==> config.mk <==
export PLATFORM = asap7
export DESIGN_NAME = mdio_slave_if
export DESIGN_NICKNAME = d
export VERILOG_FILES = /design/src/rtl/mdio_slave_if.sv
export SDC_FILE = /design/constraint.sdc
export NUM_CORES = 1
export LEC_CHECK = 0
export ABC_AREA = 1
export BUFFER_PORTS_ARGS = -buffer_cell BUFx4_ASAP7_75t_R
export CAP_MARGIN = 20
export CORE_MARGIN = 1
export CORE_UTILIZATION = 50
export CORNER = BC
export CTS_CLUSTER_DIAMETER = 20
export DETAILED_ROUTE_END_ITERATION = 7
export PLACE_DENSITY = 0.71
export SYNTH_ARGS = -nofsm -noshare
export SYNTH_HDL_FRONTEND = slang
export SYNTH_SLANG_ARGS = --single-unit
==> constraint.sdc <==
# times in ps, capacitances in fF
create_clock -name mclk -period 250 [get_ports mclk]
set_input_delay 75 -clock mclk [delete_from_list [all_inputs] [get_ports mclk]]
set_output_delay 75 -clock mclk [all_outputs]
set_load 5 [all_outputs]
==> src/rtl/mdio_slave_if.sv <==
// Clause-22 MDIO responder running in the mclk domain: oversamples MDC/MDIO,
// decodes frames for cfg_phy_addr and drives read data. Optional: MDIO_PREAMBLE_SUPPRESS_EN.
module mdio_slave_if #(
    parameter int SYNC_STAGES = 2,
    parameter int PRE_LEN     = 32
) (
    input  logic        mclk,
    input  logic        reset_n,
    input  logic [4:0]  cfg_phy_addr,
    input  logic        mdc,
    input  logic        mdio_in,
    output logic        mdio_out,
    output logic        mdio_out_en,
    output logic        reg_rd_req,
    output logic        reg_wr_req,
    output logic [4:0]  reg_addr,
    output logic [15:0] reg_wdata,
    input  logic [15:0] reg_rdata,
    output logic        frame_err
);

    localparam logic [5:0] PRE_MAX = PRE_LEN[5:0];

    typedef enum logic [2:0] {
        S_IDLE  = 3'd0,
        S_ST    = 3'd1,
        S_OP    = 3'd2,
        S_PHYAD = 3'd3,
        S_REGAD = 3'd4,
        S_TA    = 3'd5,
        S_DATA  = 3'd6
    } state_t;

    state_t state, state_n;
    logic [3:0] bit_cnt, bit_cnt_n;

    logic [SYNC_STAGES-1:0] mdc_sync;
    logic [SYNC_STAGES-1:0] mdio_sync;
    logic        sync_mdc;
    logic        sdin;
    logic        mdc_d;
    logic        rise;
    logic        fall;

    logic [5:0]  pre_cnt;
    logic        pre_ok;
    logic [15:0] sr;
    logic        is_read;
    logic        ignore;
    logic        release_pend;
    logic        drive;

    logic        err_fire;
    logic        op_set;
    logic        op_rd;
    logic        phy_done;
    logic        rd_fire;
    logic        wr_fire;
    logic        rd_last;

    always_ff @(posedge mclk or negedge reset_n) begin
        if (!reset_n) begin
            mdc_sync  <= '0;
            mdio_sync <= '0;
            mdc_d     <= 1'b0;
        end else begin
            mdc_sync  <= {mdc_sync[SYNC_STAGES-2:0], mdc};
            mdio_sync <= {mdio_sync[SYNC_STAGES-2:0], mdio_in};
            mdc_d     <= sync_mdc;
        end
    end

    assign sync_mdc = mdc_sync[SYNC_STAGES-1];
    assign sdin     = mdio_sync[SYNC_STAGES-1];
    assign rise     = sync_mdc & ~mdc_d;
    assign fall     = ~sync_mdc & mdc_d;
    assign drive    = is_read & ~ignore;

`ifdef MDIO_PREAMBLE_SUPPRESS_EN
    assign pre_ok = (pre_cnt != 6'd0);
`else
    assign pre_ok = (pre_cnt == PRE_MAX);
`endif

    always_ff @(posedge mclk or negedge reset_n) begin
        if (!reset_n) begin
            state   <= S_IDLE;
            bit_cnt <= 4'd0;
        end else begin
            state   <= state_n;
            bit_cnt <= bit_cnt_n;
        end
    end

    // Frame decode advances only on sampled MDC rises; bit_cnt counts rises within a field.
    always_comb begin
        state_n   = state;
        bit_cnt_n = bit_cnt;
        err_fire  = 1'b0;
        op_set    = 1'b0;
        op_rd     = 1'b0;
        phy_done  = 1'b0;
        rd_fire   = 1'b0;
        wr_fire   = 1'b0;
        rd_last   = 1'b0;
        if (rise) begin
            case (state)
                S_IDLE: begin
                    bit_cnt_n = 4'd0;
                    if (!sdin && pre_ok) state_n = S_ST;
                end
                S_ST: begin
                    bit_cnt_n = 4'd0;
                    if (sdin) begin
                        state_n = S_OP;
                    end else begin
                        err_fire = 1'b1;
                        state_n  = S_IDLE;
                    end
                end
                S_OP: begin
                    if (bit_cnt == 4'd0) begin
                        bit_cnt_n = 4'd1;
                    end else begin
                        bit_cnt_n = 4'd0;
                        if ({sr[0], sdin} == 2'b10) begin
                            op_set  = 1'b1;
                            op_rd   = 1'b1;
                            state_n = S_PHYAD;
                        end else if ({sr[0], sdin} == 2'b01) begin
                            op_set  = 1'b1;
                            state_n = S_PHYAD;
                        end else begin
                            err_fire = 1'b1;
                            state_n  = S_IDLE;
                        end
                    end
                end
                S_PHYAD: begin
                    if (bit_cnt == 4'd4) begin
                        phy_done  = 1'b1;
                        bit_cnt_n = 4'd0;
                        state_n   = S_REGAD;
                    end else begin
                        bit_cnt_n = bit_cnt + 4'd1;
                    end
                end
                S_REGAD: begin
                    if (bit_cnt == 4'd4) begin
                        rd_fire   = is_read & ~ignore;
                        bit_cnt_n = 4'd0;
                        state_n   = S_TA;
                    end else begin
                        bit_cnt_n = bit_cnt + 4'd1;
                    end
                end
                S_TA: begin
                    if (bit_cnt == 4'd1) begin
                        bit_cnt_n = 4'd0;
                        state_n   = S_DATA;
                    end else begin
                        bit_cnt_n = bit_cnt + 4'd1;
                    end
                end
                S_DATA: begin
                    if (bit_cnt == 4'd15) begin
                        wr_fire   = ~is_read & ~ignore;
                        rd_last   = is_read & ~ignore;
                        bit_cnt_n = 4'd0;
                        state_n   = S_IDLE;
                    end else begin
                        bit_cnt_n = bit_cnt + 4'd1;
                    end
                end
                default: begin
                    bit_cnt_n = 4'd0;
                    state_n   = S_IDLE;
                end
            endcase
        end
    end

    // sr collects OP/PHYAD/write bits on rises and shifts read data out on falls.
    always_ff @(posedge mclk or negedge reset_n) begin
        if (!reset_n) begin
            mdio_out     <= 1'b0;
            mdio_out_en  <= 1'b0;
            reg_rd_req   <= 1'b0;
            reg_wr_req   <= 1'b0;
            reg_addr     <= 5'd0;
            reg_wdata    <= 16'd0;
            frame_err    <= 1'b0;
            pre_cnt      <= 6'd0;
            sr           <= 16'd0;
            is_read      <= 1'b0;
            ignore       <= 1'b0;
            release_pend <= 1'b0;
        end else begin
            reg_rd_req <= rd_fire;
            reg_wr_req <= wr_fire;
            frame_err  <= err_fire;

            if (state != S_IDLE) begin
                pre_cnt <= 6'd0;
            end else if (rise) begin
                if (!sdin) begin
                    pre_cnt <= 6'd0;
                end else if (pre_cnt != PRE_MAX) begin
                    pre_cnt <= pre_cnt + 6'd1;
                end
            end

            if (rise) begin
                if (state == S_OP || state == S_PHYAD || (state == S_DATA && !is_read))
                    sr <= {sr[14:0], sdin};
                if (op_set)
                    is_read <= op_rd;
                if (phy_done)
                    ignore <= ({sr[3:0], sdin} != cfg_phy_addr);
                if (state == S_REGAD)
                    reg_addr <= {reg_addr[3:0], sdin};
                if (wr_fire)
                    reg_wdata <= {sr[14:0], sdin};
                if (rd_last)
                    release_pend <= 1'b1;
            end else if (fall) begin
                if (release_pend) begin
                    mdio_out_en  <= 1'b0;
                    mdio_out     <= 1'b0;
                    release_pend <= 1'b0;
                end else if (drive && state == S_TA && bit_cnt == 4'd1) begin
                    sr          <= reg_rdata;
                    mdio_out_en <= 1'b1;
                    mdio_out    <= 1'b0;
                end else if (drive && state == S_DATA) begin
                    mdio_out <= sr[15];
                    sr       <= {sr[14:0], 1'b0};
                end
            end
        end
    end

endmodule

=== After elaboration in Yosys (flattened, before gate mapping) ===
Index checks and enable logic that the tools add are counted.

* $mul: 0
* Shift-type cells: 0
* Reduce and logical (&&, ||, !) cells: 28
* Divide/modulo/power cells: 0
* Add/subtract/negate cells: 2
* Equal/unequal tests: 24
* Muxes and demuxes: 59
* $lt $le $gt $ge: 0
* Bitwise operators: 9

{| class="wikitable"
|+ Operators by type and width
! operator !! number
|-
| two-way mux 16 bit || 6
|-
| two-way mux 1 bit || 34
|-
| two-way mux 6 bit || 4
|-
| one-hot mux 3 bit (7 select lines) || 1
|-
| two-way mux 3 bit || 6
|-
| one-hot mux 4 bit (4 select lines) || 1
|-
| two-way mux 4 bit || 3
|-
| inequality test 2 bit (second input constant) || 6
|-
| AND reduction 2 bit || 6
|-
| == test 3 bit (second input constant) || 3
|-
| nonzero test 3 bit || 3
|-
| AND reduction 7 bit || 1
|-
| adder 6 x 1 -> 6 bit (second input constant) || 1
|-
| == test 3 x 2 -> 1 bit (second input constant) || 2
|-
| == test 6 bit (second input constant) || 1
|-
| two-way mux 2 bit || 3
|-
| inequality test 2 x 1 -> 1 bit (second input constant) || 3
|-
| inequality test 6 bit (second input constant) || 1
|-
| AND reduction 3 bit || 2
|-
| nonzero test 2 bit || 3
|-
| logical AND 1 bit || 5
|-
| inequality test 5 bit || 1
|-
| NOT 1 bit || 5
|-
| adder 4 x 1 -> 4 bit (second input constant) || 1
|-
| 15 further kinds || 20
|}

* RAM bits: 0
* ROM bits: 0
* Memories kept: 0
* Flip-flop bits (word level): 63
* Bits in latches: 0
* Input port bits: 25
* Output and inout bits: 26

=== Logic depth before layout (Yosys ltp) ===
Gate-level depths: netlist of run 1.

* Depth after elaboration: 8
* Mapped depth: 10
* Mapped depth without buffers: 9

=== Worst setup path before layout of run 1 ===
No wires, ideal clock.

* Kind: reg2reg
* From: reg mdc_d
* To: reg reg_wdata[10]
* Path slack: 53.1 ps
* Data required time: 235.3 ps
* Cell stages (with the launch flop): 10
* Arrival time: 182.2 ps
* Cell sequence: DFFASRHQNx1 -> INVx2 -> NOR2x2 -> NAND2x2 -> NOR2x1 -> AND3x2 -> BUFx6f -> BUFx6f -> NAND2x1 -> OA21x2

* Word-level cells in the longest chain between the ends: 4

{| class="wikitable"
|+ Ends and longest elaborated chain
! element !! line !! text
|-
| start: declaration || 41 || <nowiki>logic mdc_d;</nowiki>
|-
| start signal: assignment || 69 || <nowiki>mdc_d <= sync_mdc;</nowiki>
|-
| NOT 1 bit * || 75 || <nowiki>assign rise = sync_mdc & ~mdc_d;</nowiki>
|-
| bitwise AND 1 bit * || 75 ||
|-
| two-way mux 1 bit || 106 || <nowiki>if (rise) begin</nowiki>
|-
| AND reduction 2 bit (no line) * || - ||
|-
| end signal: assignment || 223 || <nowiki>reg_wdata <= {sr[14:0], sdin};</nowiki>
|-
| end: declaration || 17 || <nowiki>output logic [15:0] reg_wdata,</nowiki>
|}

Mark *: on every way between the ends. The rest lies on a longest branch, timed or not.
A chain may end at the register's enable or synchronous reset.

=== Final worst setup path of run 1 ===
* From: reg state[2]
* To: reg sr[12]

* Word-level cells in the longest chain between the ends: 7
* Elaborated cells between the ends (all ways): 17

{| class="wikitable"
|+ Ends and longest elaborated chain
! element !! line !! text
|-
| start: declaration || 34 || <nowiki>state_t state, state_n;</nowiki>
|-
| start signal: assignment || 90 || <nowiki>state <= state_n;</nowiki>
|-
| == test 3 bit || 231 || <nowiki>end else if (drive && state == S_TA && bit_cnt == 4'd1) begin</nowiki>
|-
| logical AND 1 bit (2 in a row) || 231 ||
|-
| two-way mux 16 bit || 231 ||
|-
| two-way mux 16 bit || 227 || <nowiki>if (release_pend) begin</nowiki>
|-
| two-way mux 16 bit || 226 || <nowiki>end else if (fall) begin</nowiki>
|-
| two-way mux 16 bit || 213 || <nowiki>if (rise) begin</nowiki>
|-
| end signal: assignment || 215 || <nowiki>sr <= {sr[14:0], sdin};</nowiki>
|-
| end signal: assignment || 232 || <nowiki>sr <= reg_rdata;</nowiki>
|-
| end signal: assignment || 237 || <nowiki>sr <= {sr[14:0], 1'b0};</nowiki>
|-
| end: declaration || 47 || <nowiki>logic [15:0] sr;</nowiki>
|}

Several ways; a longest one is shown, not always the timed one. The select of a mux whose other input is x is not followed.

==> results, run 1 <==
- The flow ran to the end, and the final reports show no timing, DRC or antenna violations.
- The via count of the routed design is 3,763.
- In this run the most critical hold path is launched from mdio_in.
- The total M4 wirelength after detailed routing is 80 um.
- The detailed router finished its first iteration with 56 violations.
- After layout, the design draws a total of 0.639 mW.
- The number of detailed-routing iterations run before antenna repair is 4.
- The TritonCTS clock tree is done.
- The count of warnings emitted by yosys is 1.
- The DRC violation count after routing is 0.
- The number of setup violations in the final report is 0.
- After technology mapping, the gate count stands at 439.
- Clock tree synthesis inserted a total of 9 buffers.
- The clock root buffer is BUFx4_ASAP7_75t_R.
- The tool flagged a number of max-cap violations equal to 0.
- For the worst setup path, the data arrival time is 258 ps.
- The floorplan step defined a die boundary enclosing 165 sq um.
- The area of the multi-input gates is 28.6 sq um.
- The flop and latch count out of synthesis is 63.
- The summed instance area of the synthesized netlist is 58.8 sq um.
- Across the VDD grid, the largest voltage drop is 4.34 mV.
- The via count of the first global-routing pass is 3,648.
- Summed over all nets, wire length on M3 after detailed routing comes to 466 um.
- The maximum net fanout on the critical path is 31.
- After detailed routing, the average wire length per cell comes to 1.55 um.
- For the pin with the worst max-slew slack, the measured transition is 160 ps.
- The number of buffers on the longest clock path is 2.
- After clock tree synthesis, the flow added hold-fix buffers numbering 0.
- The critical path in this run is classified as reg2reg.
- Using the TritonRoute via totals, the vias-per-cell ratio works out to 5.94.
- The placeable core region is 114 sq um.
- For this design the ratio of total power to cell area is 9250 nW/um^2.
- The clock net in this run drives a total of 63 sinks.
- The final-layout setup total negative slack is 0 ps.
- The number of max-slew violations in the final report came to 0.
- The final period utilization is 90.9%.
- In this run the count of I/O pins placed on the die edge is 51.
- The filler cell count in the final layout is 627.
- Clock-pin slew was measured on the worst setup and hold paths at 16 ps.
- The library cell used most frequently in the layout, excluding fill and tap cells, is NAND2x1_ASAP7_75t_R.
- Once routing completed, OpenROAD measured the worst setup slack at 22.8 ps.
- The register area is 23.9 sq um.
- The area growth from synthesis to layout is 17.6%.
- In the layout the commonest cells are NAND2x1_ASAP7_75t_R, INVx1_ASAP7_75t_R, DFFASRHQNx1_ASAP7_75t_R, TIEHIx1_ASAP7_75t_R, BUFx4_ASAP7_75t_R.
- The die is 12.8 um tall.
- Data on the critical path is required at its endpoint by 281 ps.
- The clock network latency to the later pin of the worst-skew pair is 46 ps.
- The worst hold path belongs to the class in2reg.
- In this run the critical register-to-register path is launched from state[2].
- Timing would allow up to 4.40 GHz.
- The synthesized design devotes to its leading area cell type 40.6% of total area.
- Sequential elements use 40.6% of the synthesized area.
- For this run, the post-layout net count is 576.
- The worst path needs 227 ps of the cycle, external delays included.
- After synthesis, the netlist uses 34 different library cells.
- The ratio of cells with drive above 1 in the final layout is 22.2%.
- The proportion of synthesized flip-flops having asynchronous set or reset is 100%.
- For this run, the leading register cell type out of synthesis is DFFASRHQNx1_ASAP7_75t_R.
- The first-pass GRT wire length is 1.64 mm.
- The cell type with the highest aggregate area in the netlist is DFFASRHQNx1_ASAP7_75t_R.
- The endpoint kind of the worst setup timing path is a flip-flop.
- Routability-driven placement finished with a final weighted congestion of 0.530.
- The M2 wire length is 399 um.
- The overflow left after global routing is 0.
- Once the clock tree was built, the setup fixing pass inserted 0 buffers.
- Hold timing on the final database bottoms out at a slack of 31.5 ps.
- Entering global routing, the biggest net connects 64 pins.
- The number of failing hold endpoints at the final stage was 0.
- The launch point of the critical path is state[2].
- The total of cells resized after clock tree synthesis is 0.
- The global-route usage over all layers is 7.69%.
- The type of element launching the critical path is a flip-flop.
- 0 antenna diodes ended up in the layout.
- Measured against its own limit, the worst slew margin works out to 49.9%.
- The x dimension of the die is 12.8 um.
- The count of buffers added on input and output ports is 50.
- The analysis attributes to cell leakage a power of 37.9 nW.
- The worst slack at placement is 28.1 ps.
- By area the synthesized netlist is led by DFFASRHQNx1_ASAP7_75t_R, NAND2x1_ASAP7_75t_R, OAI21x1_ASAP7_75t_R.
- Wires add up to 983 um.
- The starting density of the core is 51.7%.
- The clock skew after layout is 2.82 ps.
- The synthesized area divided by synthesized cell count is 0.134 sq um.
- The final HPWL from detailed placement is 730 um.
- The H-tree generated during clock tree synthesis spans 3 levels.
- The post-route antenna net violation count is 0.
- Setup repair after global routing left no endpoint under its margin.
- The placement row count is 39.
[sequential cells by signal (all words and copies together) (netlist names), 2 cells and up]
register   flops
bit_cnt        4
mdc_sync       2
mdio_sync      2
pre_cnt        6
reg_addr       5
reg_wdata     16
sr            16
state          3
[worst max-delay path: stages (launching register included)]
cell	delay, ps
DFFASRHQNx1_ASAP7_75t_R	75
NOR3x1_ASAP7_75t_R	34
NAND2x1_ASAP7_75t_R	17
OAI21x1_ASAP7_75t_R	14
AOI21x1_ASAP7_75t_R	13
BUFx6f_ASAP7_75t_R	28
NAND2x1_ASAP7_75t_R	14
OAI21x1_ASAP7_75t_R	8
[report_power, final]
group          switching [mW]  total [mW]  internal (mW)
Clock                   0.138       0.299          0.161
Sequential            0.00675       0.263          0.256
Combinational          0.0450      0.0772         0.0322
[per-stage QoR]
stage | area [sq um] | util [%] | cells
floorplan | 61.5 | - | 501
global placement | 67.3 | 59.2 | 618
detailed placement | 67.3 | 59.2 | 618
CTS | 69.1 | 60.8 | 633
global route | 69.1 | 60.8 | 633
finish | 69.1 | 60.8 | 633
[worst paths after layout]
| kind | cells after the start | slack, ps | to |
|---|---|---|---|
| worst min-delay path | 1 | 32 | mdio_sync[0] |
| max in group asynchronous | 1 | 162 | reg_wdata[4] |
| min in group asynchronous | 1 | 38 | reg_wdata[12] |
| worst max-delay path | 7 | 23 | sr[12] |
| worst min register to register | 1 | 32 | mdc_sync[1] |
| worst max register to register | 7 | 23 | sr[12] |
[area by class of cell]
| class | count | share of cell area [%] |
|---|---|---|
| Tie cell | 63 | 3.99 |
| Clock buffer | 13 | 2.34 |
| Inverter | 87 | 5.84 |
| Sequential cell | 63 | 34.5 |
| Clock inverter | 2 | 0.232 |
| Tap cell | 78 | 3.29 |
| Timing Repair Buffer | 56 | 8.31 |
| Multi-Input combinational cell | 271 | 41.4 |
[routing by layer]
layer	GRT usage, %	vias to the layer above	share of wire (%)
M3	14.6	158	47
M2	18.4	2070	41
M5	3.04	0	3.8
M7	0	-	0
M6	0	0	0
M1	-	1497	-
M4	1.84	38	8.1
[cells in the mapped netlist (3+ instances only)]
master	count
AND3x1_ASAP7_75t_R	10
XOR2x2_ASAP7_75t_R	6
BUFx3_ASAP7_75t_R	4
DFFASRHQNx1_ASAP7_75t_R	63
INVx1_ASAP7_75t_R	82
NAND3x1_ASAP7_75t_R	20
AND2x2_ASAP7_75t_R	5
BUFx2_ASAP7_75t_R	3
OAI21x1_ASAP7_75t_R	31
BUFx6f_ASAP7_75t_R	9
AO21x1_ASAP7_75t_R	12
NOR2x1_ASAP7_75t_R	37
AOI21x1_ASAP7_75t_R	10
NAND2x2_ASAP7_75t_R	5
NAND2x1_ASAP7_75t_R	96
OA21x2_ASAP7_75t_R	21
NOR2x2_ASAP7_75t_R	4
[cell families after synthesis]
| family | after synthesis | synth area share (%) |
|---|---|---|
| AO/OA/AOI/OAI | 77 | 14.2 |
| AND/OR/NAND/NOR | 187 | 32.6 |
| XOR/XNOR | 7 | 1.91 |
| buffers and inverters | 104 | 10.5 |
| flip-flops | 63 | 40.6 |
| other | 1 | 0.0744 |
No activity file was read; power rests on OpenSTA's default activity.
==> run 2, diff against run 1 <==
--- a/config.mk
+++ b/config.mk
@@ -13,7 +13,7 @@
 export CORNER = BC
 export CTS_CLUSTER_DIAMETER = 20
 export DETAILED_ROUTE_END_ITERATION = 7
-export PLACE_DENSITY = 0.71
+export PLACE_DENSITY = 0.74
 export SYNTH_ARGS = -nofsm -noshare
 export SYNTH_HDL_FRONTEND = slang
 export SYNTH_SLANG_ARGS = --single-unit
==> constraint.sdc (replaced) <==
# times in ps, capacitances in fF
create_clock -name mclk -period 200 [get_ports mclk]
set_input_delay 60 -clock mclk [delete_from_list [all_inputs] [get_ports mclk]]
set_output_delay 60 -clock mclk [all_outputs]
set_load 5 [all_outputs]
==> results, run 2 (synthesized netlist as in run 1, its figures left out) <==
- In this run, placement finished with an instance count of 630.
- For this block, the routed nets add up to 983 um of wire.
- The HPWL after detailed placement is 755 um.
- The x dimension of the die is 12.8 um.
- The first-pass GRT wire length is 1.65 mm.
- The run finished with clean final reports.
- The die covers 165 sq um.
- The DRC violation count after routing is 0.
- The antenna diode count is 0.
- The startpoint of the lowest-slack hold path is mdc.
- The number of buffers added by the clock tree synthesis step is 9.
- The clock skew after layout is 3.05 ps.
- The first TritonRoute pass finished after 6 iterations.
- The proportion of power drawn by the clock network is 45.0%.
- In this run the static leakage power is 42.1 nW.
- The placement row count is 39.
- The worst slack at placement is 2.28 ps.
- TritonCTS built the clock tree.
- The total M4 wirelength after detailed routing is 76 um.
- The worst setup path is captured at a flip-flop.
- Counting instances, the worst hold path has a depth of 1.
- The starting density of the core is 51.7%.
- Global routing used 7.69% of the available tracks across all layers.
- The largest registers in the layout are reg_wdata x16, sr x16, pre_cnt x6.
- Counting every sink on the clock net gives 63.
- The final period utilization is 98.9%.
- Setup violations remaining at the end of the flow were counted as 0.
- The overflow left after global routing is 0.
- The proportion of power drawn by flip-flops and latches is 41.4%.
- Of the total power, combinational logic draws 13.6%.
- The number of levels the H-tree was split into is 3.
- After detailed routing, the wire length on M2 is 402 um.
- Leaving out fill and tap cells, the most frequent cells in the layout are NAND2x1_ASAP7_75t_R, INVx1_ASAP7_75t_R, DFFASRHQNx1_ASAP7_75t_R, TIEHIx1_ASAP7_75t_R, BUFx4_ASAP7_75t_R.
- The number of failing hold endpoints at the final stage is 0.
- The area growth from synthesis to layout is 22.7%.
- At the later pin of the worst-skew pair, clock insertion delay measures 46 ps.
- The number of top-level pins is 51.
- Net switching is 31.8% of the power.
- Entering global routing, the biggest net connects 64 pins.
- The clock-pin slew of the registers on the worst-case setup and hold paths is 17 ps.
- The maximum net fanout on the critical path is 23.
- The tightest min-delay check is of the in2reg type.
- The depth of the worst register-to-register path is 8.
- The endpoint arrival time on the critical path is 232 ps.
- In the routed layout, each cell is associated on average with a via count of 5.86.
- Power comes to 0.788 mW.
- The number of max-slew violations in the final report was 0.
- The clock passes through at most 2 buffers.
- For this design, the CTS-stage hold fixing added 0 buffers.
- The floorplan step set the die height to 12.8 um.
- After the last flow step, the layout net total stands at 598.
- The ratio of cells with drive above 1 in the final layout is 26.3%.
- The tightest slew margin relative to the limit is 54.8%.
- The core region is 114 sq um.
- The tool flagged a number of max-cap violations equal to 0.
- The endpoint of the lowest-slack register-to-register path is reg_wdata[13].
- The total internal power is 0.538 mW.
- VDD sags by at most 5.24 mV.
- The number of port buffers is 50.
- The slew of the pin with the lowest slew margin is 145 ps.
- The worst setup path is launched from a flip-flop.
- The worst-path cell with the longest stage delay is DFFASRHQNx1_ASAP7_75t_R.
- The global placer's final weighted congestion is 0.553.
- The ratio of total power to cell area is 10,900 nW/um^2.
- The commonest non-fill, non-tap cell in the layout is NAND2x1_ASAP7_75t_R.
- The clock root buffer is BUFx4_ASAP7_75t_R.
- The via count of the routed design is 3,841.
- The highest cell delay on the worst timing path is 52 ps.
- The final routed wire length divided by cell count is 1.50 um.
- For this run, the top clock speed supported by timing is 5.06 GHz.
- The routed length on M3 is 473 um.
- In this run the register-to-register setup slack is 2 ps.
- The post-route antenna net violation count is 0.
- The worst setup path is of the reg2reg kind.
- The number of violations reported at the end of detailed-routing iteration 0 is 44.
- The setup slack after layout is 2.27 ps.
- Setup repair after global routing could not meet its margin everywhere.
- Summed over all nets, the switching power comes to 0.250 mW.
- The via count of the first global-routing pass is 3,608.
- The worst path needs 198 ps of the cycle, external delays included.
- The worst hold path terminates at mdc_sync[0].
- The count of placed standard cells in the final layout, fillers left out is 656.
- STA puts the critical path data required time at 234 ps.
- Walking the worst path, the cells encountered are INVx2 > NOR2x2 > NAND2x2 > NOR2x2 > AND3x4 > BUFx12f > NAND2x2 > OA21x2.
- The beginning of the worst register-to-register path is mdc_d.
[run 2: changes by cell type in the layout (fill, tap and decap cells not counted), sizes merged]
cell  delta
BUF     +21
INV      +2
[run 2: power by group through the flow]
stage | Sequential, mW | Combinational [mW] | Clock [mW]
2_1_floorplan | 0.336 | 0.0668 | 0
3_3_place_gp | 0.335 | 0.102 | 0
3_5_place_dp | 0.335 | 0.103 | 0
4_1_cts | 0.326 | 0.103 | 0.361
5_1_grt | 0.326 | 0.113 | 0.380
6_report | 0.326 | 0.107 | 0.355
[run 2: stage by stage]
stage                     cell area [sq um]  TNS [ps]  util (%)  hold WS [ps]
after global routing                   72.1     -3.63      63.4          12.6
after detailed placement               68.7         0      60.4          31.2
after global placement                 68.7         0      60.4          31.1
after CTS                              70.7         0      62.2          15.0
after floorplan                        61.5         0         -          30.8
final                                  72.1         0      63.4          15.9
[run 2: metal layers]
metal	part of all wire, %	up-vias	global-route usage (%)
M2	41	2098	18.8
M6	0	0	0
M1	-	1543	-
M4	7.7	41	2.25
M5	3.2	0	2.62
M3	48	159	14.3
M7	0	-	0
[run 2: worst max-delay path, delay by kind of cell (launching register included)]
family	cells	cell delay (ps)
buffers and inverters	2	29
DFF	1	52
and+or+nand+nor	5	77
AOI/OAI and AO/OA	1	17
[run 2: timing repair]
| action | CTS | global route |
|---|---|---|
| resized for setup | 0 | 12 |
| pin swaps | 1 | 3 |
| setup buffers | 3 | 7 |
| endpoints found under the setup margin | 1 | 14 |
[run 2: final cells by class]
cell class	instances	area, sq um
clock buffers	12	1.34
inverters	87	4.05
clock inverters	4	0.350
tie cells	63	2.76
repair buffers	78	8.31
fillers	602	41.7
multi-input cells	271	29.1
well taps	78	2.27
flip-flops and latches	63	23.9
[run 2: worst max path at each step]
stage,startpoint,endpoint,slack [ps]
6_report,mdc_d,reg_wdata[13],2
5_1_grt,mdc_d,reg_wdata[13],-1
4_1_cts,bit_cnt[0],state[1],2
3_5_place_dp,bit_cnt[0],sr[11],2
3_3_place_gp,bit_cnt[0],sr[11],7
2_1_floorplan,mdc_d,reg_wdata[10],3
==> run 3, diff against run 2 <==
--- a/config.mk
+++ b/config.mk
@@ -13,7 +13,7 @@
 export CORNER = BC
 export CTS_CLUSTER_DIAMETER = 20
 export DETAILED_ROUTE_END_ITERATION = 7
-export PLACE_DENSITY = 0.74
+export PLACE_DENSITY = 0.71
 export SYNTH_ARGS = -nofsm -noshare
 export SYNTH_HDL_FRONTEND = slang
 export SYNTH_SLANG_ARGS = --single-unit
==> constraint.sdc (replaced) <==
# times in ps, capacitances in fF
create_clock -name mclk -period 210 [get_ports mclk]
set_input_delay 63 -clock mclk [delete_from_list [all_inputs] [get_ports mclk]]
set_output_delay 63 -clock mclk [all_outputs]
set_load 5 [all_outputs]
==> results, run 3 (synthesized netlist as in run 1, its figures left out) <==
- The run finished with clean final reports.
- The final routed wire length divided by cell count is 1.52 um.
- Headroom to the max-slew limit came out at 42.3%.
- Prior to clock tree synthesis, the placed netlist has a worst setup slack of 2.12 ps.
- Entering global routing, the biggest net connects 64 pins.
- The static power due to leakage is 40.3 nW.
- The total M4 wirelength after detailed routing is 60 um.
- The x dimension of the die is 12.8 um.
- The M2 wire length is 415 um.
- The overall die height is 12.8 um.
- The final HPWL from detailed placement is 757 um.
- Once routing completed, OpenROAD measured the worst setup slack at 8.49 ps.
- STA puts the critical path data required time at 241 ps.
- The post-route antenna net violation count is 0.
- The beginning of the worst register-to-register path is bit_cnt[2].
- Buffers inserted during clock tree synthesis total 9.
- After floorplanning, the core was divided into 39 placement rows.
- The number of clock sinks is 63.
- The number of detailed-routing iterations run before antenna repair is 4.
- After detailed routing, the number of vias per cell comes to 5.84.
- The sum of routed wire length over all layers is 986 um.
- The via count of the routed design is 3,785.
- Data on the critical path arrives at its endpoint at 233 ps.
- After detailed routing, the number of remaining DRC violations is 0.
- The number of failing hold endpoints at the final stage was 0.
- The endpoint of the worst hold-timing path is mdio_sync[0].
- Of the cells placed in the final design, the portion with a size suffix greater than 1 is 24.2%.
- In the final design database the tool counted 590 nets.
- The antenna diode count is 0.
- The clock network latency to the later pin of the worst-skew pair is 46 ps.
- In this run the count of I/O pins placed on the die edge is 51.
- For this design the ratio of total power to cell area is 10,900 nW/um^2.
- The starting density of the core is 51.7%.
- The top cell types in the final layout, fill and taps aside, are NAND2x1_ASAP7_75t_R, INVx1_ASAP7_75t_R, DFFASRHQNx1_ASAP7_75t_R, TIEHIx1_ASAP7_75t_R, BUFx4_ASAP7_75t_R.
- The min-delay analysis places its worst path in the category in2reg.
- The register-to-register path setup slack is 8 ps.
- The design draws 0.768 mW.
- The final period utilization is 96.0%.
- Once layout is complete, the cells apart from fillers number 648.
- The highest metal layer with signal wires is M5.
- Along the worst hold path, the cell count comes to 1.
- On the final layout, the worst hold slack is 20.8 ps.
- The number of max-slew violations in the final report is 0.
- The cell sitting at the root of the clock tree is a BUFx4_ASAP7_75t_R.
- The clock period minus worst slack is 202 ps.
- The commonest non-fill, non-tap cell in the layout is NAND2x1_ASAP7_75t_R.
- The region available for standard cell placement spans 114 sq um.
- The endpoint kind of the worst setup timing path is a flip-flop.
- Setup repair after global routing left no endpoint under its margin.
- The routed length on M3 is 473 um.
- For the final routed database, the setup TNS stands at 0 ps.
- For the worst flop-to-flop path, the logic depth is 7.
- For this block, the initial DRC count from the detailed router was 91.
- The first-pass GRT wire length is 1.68 mm.
- The endpoint of the lowest-slack register-to-register path is sr[5].
- The number of placed instances, taps included is 629.
- The global-route usage over all layers is 7.79%.
- Setup violations remaining at the end of the flow were counted as 0.
- The largest registers in the layout are reg_wdata x16, sr x16, pre_cnt x6.
- The clock-pin slew of the registers on the worst-case setup and hold paths is 16 ps.
- The type of element launching the critical path is a flip-flop.
- The via count of the first global-routing pass is 3,635.
- The maximum net fanout on the critical path is 7.
- The slew of the pin with the lowest slew margin is 185 ps.
- The count of hold-fix buffers inserted at cts is 0.
- The max-cap violation count is 0.
- Compared with the post-synthesis result, the final layout area differs by 20.3%.
- During placement, the flow inserted port buffers numbering 50.
- The global placer's final weighted congestion is 0.554.
- The maximum clock rate is 4.96 GHz.
- The area of the die is 165 sq um.
- IR analysis of the VDD net gives a maximum drop of 7.39 mV.
- The overflow left after global routing is 0.
- The longest clock path from root to sink contains 2 buffers.
- The clock arrives with 3.06 ps of skew.
- The TritonCTS clock tree is done.
- The number of levels the H-tree was split into is 3.
- In this run the most critical hold path is launched from mdio_in.
- The critical path is of the reg2reg type.
-- run 3: changes by cell type in the layout (fill, tap and decap cells not counted), moves of 2 or more --
cell / delta
BUFx12f_ASAP7_75t_R: -2
BUFx8_ASAP7_75t_R: +2
BUFx3_ASAP7_75t_R: -5
NAND2x2_ASAP7_75t_R: -3
NAND2x1_ASAP7_75t_R: +3
NOR2x1_ASAP7_75t_R: +3
NOR2x2_ASAP7_75t_R: -3
BUFx6f_ASAP7_75t_R: -2
INVx4_ASAP7_75t_R: -2
-- run 3: repair_timing --
action | 4_1_cts | 5_1_grt
endpoints found under the setup margin | 5 | 12
gates resized for setup | 0 | 2
pin swaps | 0 | 1
setup buffers | 1 | 2
-- run 3: through the flow --
stage               utilization (%)  cell area, sq um
detailed placement             60.2              68.5
floorplan                         -              61.5
global route                   62.2              70.7
global placement               60.2              68.5
CTS                            62.0              70.5
finish                         62.2              70.7
-- run 3: layer usage --
metal / vias to the layer above / track usage (%)
M1: 1527 / -
M2: 2086 / 18.6
M3: 138 / 14.9
M4: 34 / 1.84
M5: 0 / 3.02
M6: 0 / 0
M7: - / 0
-- run 3: area by class of cell --
class | count | area (sq um)
Clock buffer | 14 | 1.69
Sequential cell | 63 | 23.9
Multi-Input combinational cell | 271 | 28.6
Fill cell | 643 | 43.0
Tap cell | 78 | 2.27
Inverter | 87 | 4.05
Timing Repair Buffer | 70 | 7.26
Tie cell | 63 | 2.76
Clock inverter | 2 | 0.146
-- run 3: worst max-delay path, cell delays in order, from the launching register on --
cell	delay, ps
DFFASRHQNx1_ASAP7_75t_R	59
AND2x2_ASAP7_75t_R	25
NAND2x1_ASAP7_75t_R	20
NOR2x2_ASAP7_75t_R	26
BUFx6f_ASAP7_75t_R	23
NAND3x1_ASAP7_75t_R	12
NAND2x1_ASAP7_75t_R	9
OAI21x1_ASAP7_75t_R	9
-- run 3: worst max-delay path by stage --
stage                     startpoint  slack [ps]       endpoint
after floorplan                mdc_d          13  reg_wdata[10]
after global placement      state[1]           6         sr[10]
after detailed placement    state[1]           2         sr[12]
after CTS                   state[2]           6          sr[7]
after global routing      bit_cnt[0]         0.8       state[1]
final                     bit_cnt[2]           8          sr[5]
-- run 3: power by group --
| group | switching (mW) | internal [mW] | leakage [nW] |
|---|---|---|---|
| clock network | 0.162 | 0.198 | 1.44 |
| logic | 0.0560 | 0.0406 | 32.0 |
| registers | 0.00554 | 0.305 | 6.92 |
